--- config.mk ---
export PLATFORM = asap7
export DESIGN_NAME = lifo_stack
export DESIGN_NICKNAME = d
export VERILOG_FILES = /design/src/rtl/lifo_stack.sv
export SDC_FILE = /design/constraint.sdc
export NUM_CORES = 1
export LEC_CHECK = 0
export BUFFER_PORTS_ARGS = -buffer_cell BUFx2_ASAP7_75t_R
export CAP_MARGIN = 5
export CORE_MARGIN = 1
export CORE_UTILIZATION = 40
export CORNER = BC
export CTS_BUF_LIST = BUFx2_ASAP7_75t_R BUFx4_ASAP7_75t_R BUFx8_ASAP7_75t_R
export DETAILED_ROUTE_END_ITERATION = 10
export PLACE_DENSITY_LB_ADDON = 0.3
export SETUP_SLACK_MARGIN = 50.0
export SYNTH_ARGS = -nofsm -noshare
export SYNTH_HDL_FRONTEND = slang
export SYNTH_SLANG_ARGS = --single-unit
--- constraint.sdc ---
# times in ps, capacitances in fF
create_clock -name clk -period 810 [get_ports clk]
set_clock_uncertainty 15 [all_clocks]
set_input_delay 40.5 -clock clk [delete_from_list [all_inputs] [get_ports clk]]
set_output_delay 40.5 -clock clk [all_outputs]
set_load 5 [all_outputs]
--- src/rtl/lifo_stack.sv ---
// lifo_stack: register-array LIFO with registered pop output and overflow/underflow flags.
//
// Build option:
//   LIFO_STICKY_ERR_EN  defined   -> ovf/unf are sticky and cleared by err_clr
//                       undefined -> ovf/unf pulse for one cycle after the event and
//                                    err_clr is ignored
//
// Ports:
//   clk          rising-edge clock
//   rst          asynchronous active-high reset
//   push_enable  push request this cycle
//   push_data    data to push
//   pop_enable   pop request this cycle
//   flush        synchronous empty-the-stack request (overrides push and pop)
//   err_clr      clears the sticky error flags
//   pop_data     registered popped value
//   pop_valid    one-cycle strobe: pop_data was updated this cycle
//   top_data     current top entry, 0 when the stack is empty
//   count        number of stored entries
//   full, empty  count == DEPTH, count == 0
//   ovf, unf     overflow / underflow error flags
module lifo_stack #(
    parameter int DATA_W = 8,
    parameter int DEPTH  = 16,
    localparam int CW    = $clog2(DEPTH + 1),
    localparam int AW    = $clog2(DEPTH)
) (
    input  logic              clk,
    input  logic              rst,
    input  logic              push_enable,
    input  logic [DATA_W-1:0] push_data,
    input  logic              pop_enable,
    input  logic              flush,
    input  logic              err_clr,
    output logic [DATA_W-1:0] pop_data,
    output logic              pop_valid,
    output logic [DATA_W-1:0] top_data,
    output logic [CW-1:0]     count,
    output logic              full,
    output logic              empty,
    output logic              ovf,
    output logic              unf
);

    logic [DATA_W-1:0] mem [DEPTH];

    logic [AW-1:0]     top_idx;
    logic [AW-1:0]     wr_idx;
    logic              wr_en;
    logic              accept_pop;
    logic [DATA_W-1:0] pop_src;
    logic [CW-1:0]     count_nxt;
    logic              ovf_evt;
    logic              unf_evt;

    // Only meaningful when not empty; top_data masks the empty case.
    assign top_idx  = AW'(count - CW'(1));
    assign full     = (count == CW'(DEPTH));
    assign empty    = (count == '0);
    assign top_data = empty ? '0 : mem[top_idx];

    always_comb begin
        wr_en      = 1'b0;
        wr_idx     = AW'(count);
        accept_pop = 1'b0;
        pop_src    = top_data;
        count_nxt  = count;
        ovf_evt    = 1'b0;
        unf_evt    = 1'b0;
        if (flush) begin
            count_nxt = '0;
        end else if (push_enable && pop_enable) begin
            // Simultaneous push/pop replaces the top in place; on an empty
            // stack the pushed value bypasses straight to pop_data.
            accept_pop = 1'b1;
            if (empty) begin
                pop_src = push_data;
            end else begin
                wr_en  = 1'b1;
                wr_idx = top_idx;
            end
        end else if (push_enable) begin
            if (full) begin
                ovf_evt = 1'b1;
            end else begin
                wr_en     = 1'b1;
                count_nxt = count + CW'(1);
            end
        end else if (pop_enable) begin
            if (empty) begin
                unf_evt = 1'b1;
            end else begin
                accept_pop = 1'b1;
                count_nxt  = count - CW'(1);
            end
        end
    end

    always_ff @(posedge clk or posedge rst) begin
        if (rst) begin
            count     <= '0;
            pop_data  <= '0;
            pop_valid <= 1'b0;
            ovf       <= 1'b0;
            unf       <= 1'b0;
        end else begin
            count     <= count_nxt;
            pop_valid <= accept_pop;
            if (accept_pop) begin
                pop_data <= pop_src;
            end
`ifdef LIFO_STICKY_ERR_EN
            // A new event wins over a same-cycle clear.
            ovf <= ovf_evt | (ovf & ~err_clr);
            unf <= unf_evt | (unf & ~err_clr);
`else
            ovf <= ovf_evt;
            unf <= unf_evt;
`endif
        end
    end

`ifndef LIFO_STICKY_ERR_EN
    logic unused_err_clr;
    assign unused_err_clr = err_clr;
`endif

    // Storage is not reset; writes are suppressed while rst is held.
    always_ff @(posedge clk) begin
        if (wr_en && !rst) begin
            mem[wr_idx] <= push_data;
        end
    end

endmodule

==> impl_metrics.json, run 1 <==
{
  "path_cells": "BUFx3 > AND3x1 > XNOR2x2 > AND2x2 > INVx1 > OA33x2 > INVx1 > BUFx2",
  "via_per_inst": 7.92,
  "grt_first_pass_wirelength_um": 3410,
  "drt_iter0_drc": 160,
  "path_max_fanout": 28,
  "nNetsFinal": 772,
  "nFillCells": 1247,
  "start_util_pct": 40.6,
  "cp-start-kind": "flop",
  "status": "completed",
  "ctsHoldBuffers": 3,
  "syn_area_per_cell_um2": 0.138,
  "syn2layout_area_growth_pct": 4.44,
  "ys_types": 40,
  "synth_top_area_cell": "DFFHQNx1",
  "slowest_stage": "DFFASRHQNx1",
  "drc_errors": 0,
  "multi_input_area_um2": 52.5,
  "clkLatencyLatePin_ps": 60,
  "h-tree-depth": 4,
  "cap_viol_max_count": 0,
  "final-hold-violation-count": 0,
  "clk_path_buf_depth": 2,
  "cts_resized": 0,
  "dpl.hpwl_um": 1430,
  "end_kind": "output port",
  "required_ps": 755,
  "rows": 59,
  "num_vias": 7030,
  "crit_path_max_incr_delay_ps": 81,
  "cts-buffers-inserted": 17,
  "cts.clk_slew.worst_paths_ps": 13,
  "drv_slew": 0,
  "peakVddDrop_mv": 5.03,
  "cp.arrival_ps": 412,
  "maxSlewHeadroom_pct": 51.5,
  "synth_flop_cell": "DFFHQNx1",
  "postCtsSetupBuffers": 0,
  "synth_cells": 753,
  "cts_tree": "built",
  "tightest_slew_ps": 155,
  "period_minus_slack_ps": 468,
  "fp.dieH_um": 18.1,
  "seq_area_frac_synth_pct": 41.7,
  "setup.worst_path.class": "reg -> out",
  "gp_congestion": 0.619,
  "cts-root-buf": "BUFx4",
  "grt-ovfl-total": 0,
  "drive_above_1_share_pct": 39.0,
  "track_usage_pct": 8.49,
  "wl_um": 2270,
  "syn_area_um2": 104,
  "setup_viol": 0,
  "die_w_um": 18.1,
  "timing.hold.ws_ps": 2.94,
  "antenna_cells": 0,
  "grt_setup_unrepaired": "no",
  "yosysTopAreaCellShare_pct": 35.9,
  "leakage_nw": 66.5,
  "crit_path_frequent_cell": "INVx1",
  "clock_sinks": 144,
  "antenna_left": 0,
  "fmax_mhz": 2140,
  "p_per_area_nw_per_um2": 12000,
  "port_buffers": 38,
  "drtPass1Iterations": 6,
  "utilization_pct": 42.4,
  "ys_top_cells_by_area": "DFFHQNx1 36%, OA21x2 12%, NAND2x1 10%",
  "regArea_um2": 43.4,
  "io_pins": 40,
  "worstRegToRegCells": 7,
  "coreArea_um2": 256,
  "worstHoldPathCells": 2,
  "yosysWarnings": 1,
  "first_global_vias": 5919,
  "fin_crit_sh_pct": 57.8,
  "wl_per_cell_um": 2.56,
  "grt_max_degree": 45,
  "hold_path_class": "in -> reg",
  "die-area_um2": 329,
  "synth.ff_latch_count": 144,
  "setup_tns_ps": 0,
  "synthArstFlopShare_pct": 11.1
}
## placed cells by master, fill, tap and decap left out, drive strengths merged, types with 3 or more instances in the layout
cell type  synthesis  final
DFFHQN           128    128
OA21             123    123
NAND2            122    122
BUF               76     67
AO21              61     61
AND2              40     40
INV               26     37
OA222             25     25
NOR2              18     18
DFFASRHQN         16     16
TIEHI              1     16
OR3               14     14
OR4               12     12
AND3              11     11
OAI21             10     10
OA22               9      9
OAI22              8      8
XNOR2              6      6
AND4               6      6
OR5                6      6
OR2                4      4
OA211              4      4
AO22               3      3
AOI21              3      3
AO31               3      3
## synthesized netlist by cell type, drive strengths merged, types with 3 or more instances
cell and number:
AOI21 3, OR4 12, XNOR2 6, OA21 123, AND4 6, AND2 40, AO22 3, OA22 9
OA222 25, NAND2 122, BUF 76, NOR2 18, OAI22 8, AND3 11, OAI21 10, AO21 61
DFFHQN 128, AO31 3, DFFASRHQN 16, OR5 6, INV 26, OR2 4, OR3 14, OA211 4
## per-layer routing
metal  GRT usage (%)  share of wire (%)  wire [um]
M2              21.1                 42        958
M3              16.4                 47       1070
M4              2.22                8.9        202
M5              1.75                1.5         35
M6                 0                  0          0
M7             0.174               0.22          5
## area by class of cell
cell class	count	share of cell area, %
clock buffer	20	2.99
clock inverter	11	0.738
inverter	26	1.06
multi-input combinational	506	48.3
sequential	144	39.9
tap	118	3.17
tie	16	0.644
timing repair buffer	47	3.19
## final timing paths
path / endpoint / slack, ps / start
max in group asynchronous: pop_data[7] / 745 / rst
min in group asynchronous: ovf / 14 / rst
setup / recovery: top_data[3] / 342 / count[0]
hold / removal: mem[12][6] / 3 / push_data[6]
setup reg to reg: mem[1][1] / 396 / count[0]
hold reg to reg: mem[14][6] / 20 / mem[14][6]
## cell families after synthesis
kind of cell / after synthesis / synth area share (%)
AO/OA/AOI/OAI: 262 / 28.8
AND/OR/NAND/NOR: 237 / 20.5
flip-flops: 144 / 41.7
buffers and inverters: 102 / 7.83
XOR/XNOR: 7 / 1.08
other: 1 / 0.0420
## power by group
part	switching, W	internal [W]	total (W)	leakage (nW)
clock	0.000104	0.000109	0.000212	3.32
sequential	0.0000637	0.000432	0.000496	18.6
combinational	0.000303	0.000298	0.000600	44.7
total	0.000470	0.000838	0.00131	66.5
## critical path, delay by kind of cell (launching register included)
kind / cells / cell delay [ps]
AO/OA/AOI/OAI: 1 / 35
XOR/XNOR: 1 / 43
buffers and inverters: 4 / 89
flip-flops: 1 / 81
AND/OR/NAND/NOR: 2 / 88
## state kept, by name, indices dropped and copies added, names as in the netlist
signal	flops
mem	128
pop_data	8
count	5
ovf	1
pop_valid	1
unf	1
## per-stage QoR
stage / power [W] / cell area [um2] / instances / setup slack [ps]
4_1_cts: 0.00131 / 108 / 885 / 345
5_1_grt: 0.00135 / 109 / 888 / 329
6_report: 0.00131 / 109 / 888 / 342
3_3_place_gp: 0.00110 / 104 / 851 / 404
3_5_place_dp: 0.00110 / 104 / 851 / 403
2_1_floorplan: 0.00102 / 105 / 768 / 528
No activity file was read; power rests on OpenSTA's default activity.
==> run 2, diff against run 1 <==
==> constraint.sdc (replaced) <==
# times in ps, capacitances in fF
create_clock -name clk -period 460 [get_ports clk]
set_clock_uncertainty 15 [all_clocks]
set_input_delay 23 -clock clk [delete_from_list [all_inputs] [get_ports clk]]
set_output_delay 23 -clock clk [all_outputs]
set_load 5 [all_outputs]
==> impl_metrics.json, run 2 (synthesized netlist as in run 1, its figures left out) <==
{
  "status": "completed",
  "final_area_um2": 112,
  "fin_crit_sh_pct": 84.8,
  "multi_input_area_um2": 52.5,
  "clock_sinks": 144,
  "timing.hold.ws_ps": 2.93,
  "drc_errors": 0,
  "worstRegToRegCells": 7,
  "period_minus_slack_ps": 390,
  "layout_commonest_cell": "DFFHQNx1",
  "cp.arrival_ps": 352,
  "port_buffers": 38,
  "grt_setup_unrepaired": "no",
  "wl_per_cell_um": 2.55,
  "placed_area_um2": 104,
  "tightest_slew_ps": 127,
  "setup_viol": 0,
  "path_max_fanout": 15,
  "slowest_stage": "DFFASRHQNx1",
  "drtPass1Iterations": 4,
  "fp.dieH_um": 18.1,
  "cap_viol_max_count": 0,
  "regArea_um2": 43.4,
  "end_kind": "output port",
  "nNetsFinal": 805,
  "rows": 59,
  "use_m4_pct": 2.54,
  "cts-buffers-inserted": 17,
  "antenna_left": 0,
  "nFillCells": 1276,
  "grt_max_degree": 35,
  "coreArea_um2": 256,
  "first_global_vias": 6271,
  "m3_usage_pct": 17.1,
  "dpl.hpwl_um": 1440,
  "p_comb_share_pct": 45.9,
  "clkPwrFrac_pct": 16.8,
  "io_pins": 40,
  "min_from": "push_data[7]",
  "cp-start-kind": "flop",
  "final-hold-violation-count": 0,
  "dpl.cell_count": 853,
  "min_to": "mem[14][7]",
  "seqPwrFrac_pct": 37.3,
  "p_per_area_nw_per_um2": 20900,
  "clkLatencyLatePin_ps": 61,
  "path_cells": "INVx1 > NAND2x1 > OA222x2 > AO21x1 > OAI21x1 > AND2x2 > BUFx2",
  "r2r-end": "mem[7][7]",
  "largest_reg_flops": 128,
  "maxSlewHeadroom_pct": 60.3,
  "fin_cells": 922,
  "p_switching_w": 0.000851,
  "setup.worst_path.class": "reg -> out",
  "drt_iter0_drc": 233,
  "cp_top_family": "simple AND/OR/NAND/NOR gates",
  "leakage_nw": 68.6,
  "die-area_um2": 329,
  "via_per_inst": 7.82,
  "required_ps": 422,
  "cts_tree": "built",
  "h-tree-depth": 4,
  "power.share.switching_pct": 36.4,
  "antenna_cells": 0,
  "top_register": "mem",
  "crit_path_max_incr_delay_ps": 65,
  "ff2ff_setup_slack_ps": 94,
  "worstHoldPathCells": 3,
  "die_w_um": 18.1,
  "cts-root-buf": "BUFx4",
  "drv_slew": 0,
  "fmax_mhz": 2560,
  "drive_above_1_share_pct": 41.7,
  "setup_tns_ps": 0,
  "p_total_w": 0.00234,
  "rr_startpoint": "count[2]",
  "reg.largest.list": "mem (128), pop_data (8), count (5)",
  "num_vias": 7208,
  "top_usage_layer": "M2",
  "gp_congestion": 0.644,
  "wl_um": 2350,
  "clk_path_buf_depth": 2,
  "p_int_w": 0.00149,
  "syn2layout_area_growth_pct": 7.55,
  "m2_usage_pct": 21.1,
  "final_cell_mix": "128 x DFFHQNx1, 123 x OA21x2, 121 x NAND2x1",
  "cts.clk_slew.worst_paths_ps": 13,
  "hold_path_class": "in -> reg",
  "postCtsSetupBuffers": 0,
  "grt_first_pass_wirelength_um": 3520,
  "peakVddDrop_mv": 9.50,
  "grt-ovfl-total": 0,
  "worst-path-buf-inv": 2,
  "start_util_pct": 40.6,
  "track_usage_pct": 8.73
}
## run 2: timing repair
item	CTS	global route
endpoints found under the setup margin	0	2
resized for setup	0	1
hold buffers	37	0
endpoints found under the hold margin	152	0
## run 2: metal layers
layer  vias up  wire length, um
M1        2701                -
M2        4021              963
M3         439             1110
M4          42              232
M5           3               33
M6           2                2
M7           -                7
## run 2: tightest hold or removal path: cells and delay by family
kind,cells,cell delay [ps]
compound gates,1,24
buf+inv,2,37
## run 2: per-stage QoR
stage / util (%) / setup slack (ps)
3_3_place_gp: 40.8 / 105
2_1_floorplan: - / 182
5_1_grt: 43.7 / 60.3
4_1_cts: 43.6 / 64.1
3_5_place_dp: 40.8 / 105
6_report: 43.7 / 69.8
## run 2: cell type report
type,instances,area share [%]
clock buffer,20,2.91
clock inverter,12,1.28
inverter,26,1.03
multi-input combinational,506,46.9
sequential,144,38.8
tap,118,3.07
tie,16,0.625
timing repair buffer,80,5.38
## run 2: worst max-delay path by stage
stage | startpoint | end | slack, ps | cells past startpoint
3_3_place_gp | count[2] | mem[7][2] | 105 | 7
4_1_cts | count[0] | top_data[0] | 64 | 7
3_5_place_dp | count[2] | mem[7][6] | 105 | 7
6_report | count[0] | top_data[0] | 70 | 7
2_1_floorplan | count[0] | pop_data[7] | 182 | 8
5_1_grt | count[0] | top_data[4] | 60 | 7
## run 2: power by group through the flow
stage	logic, W	registers (W)	clock network [W]
floorplan	0.000927	0.000873	0
global placement	0.00105	0.000889	0
detailed placement	0.00105	0.000888	0
CTS	0.00107	0.000872	0.000395
global route	0.00111	0.000880	0.000409
finish	0.00107	0.000872	0.000393
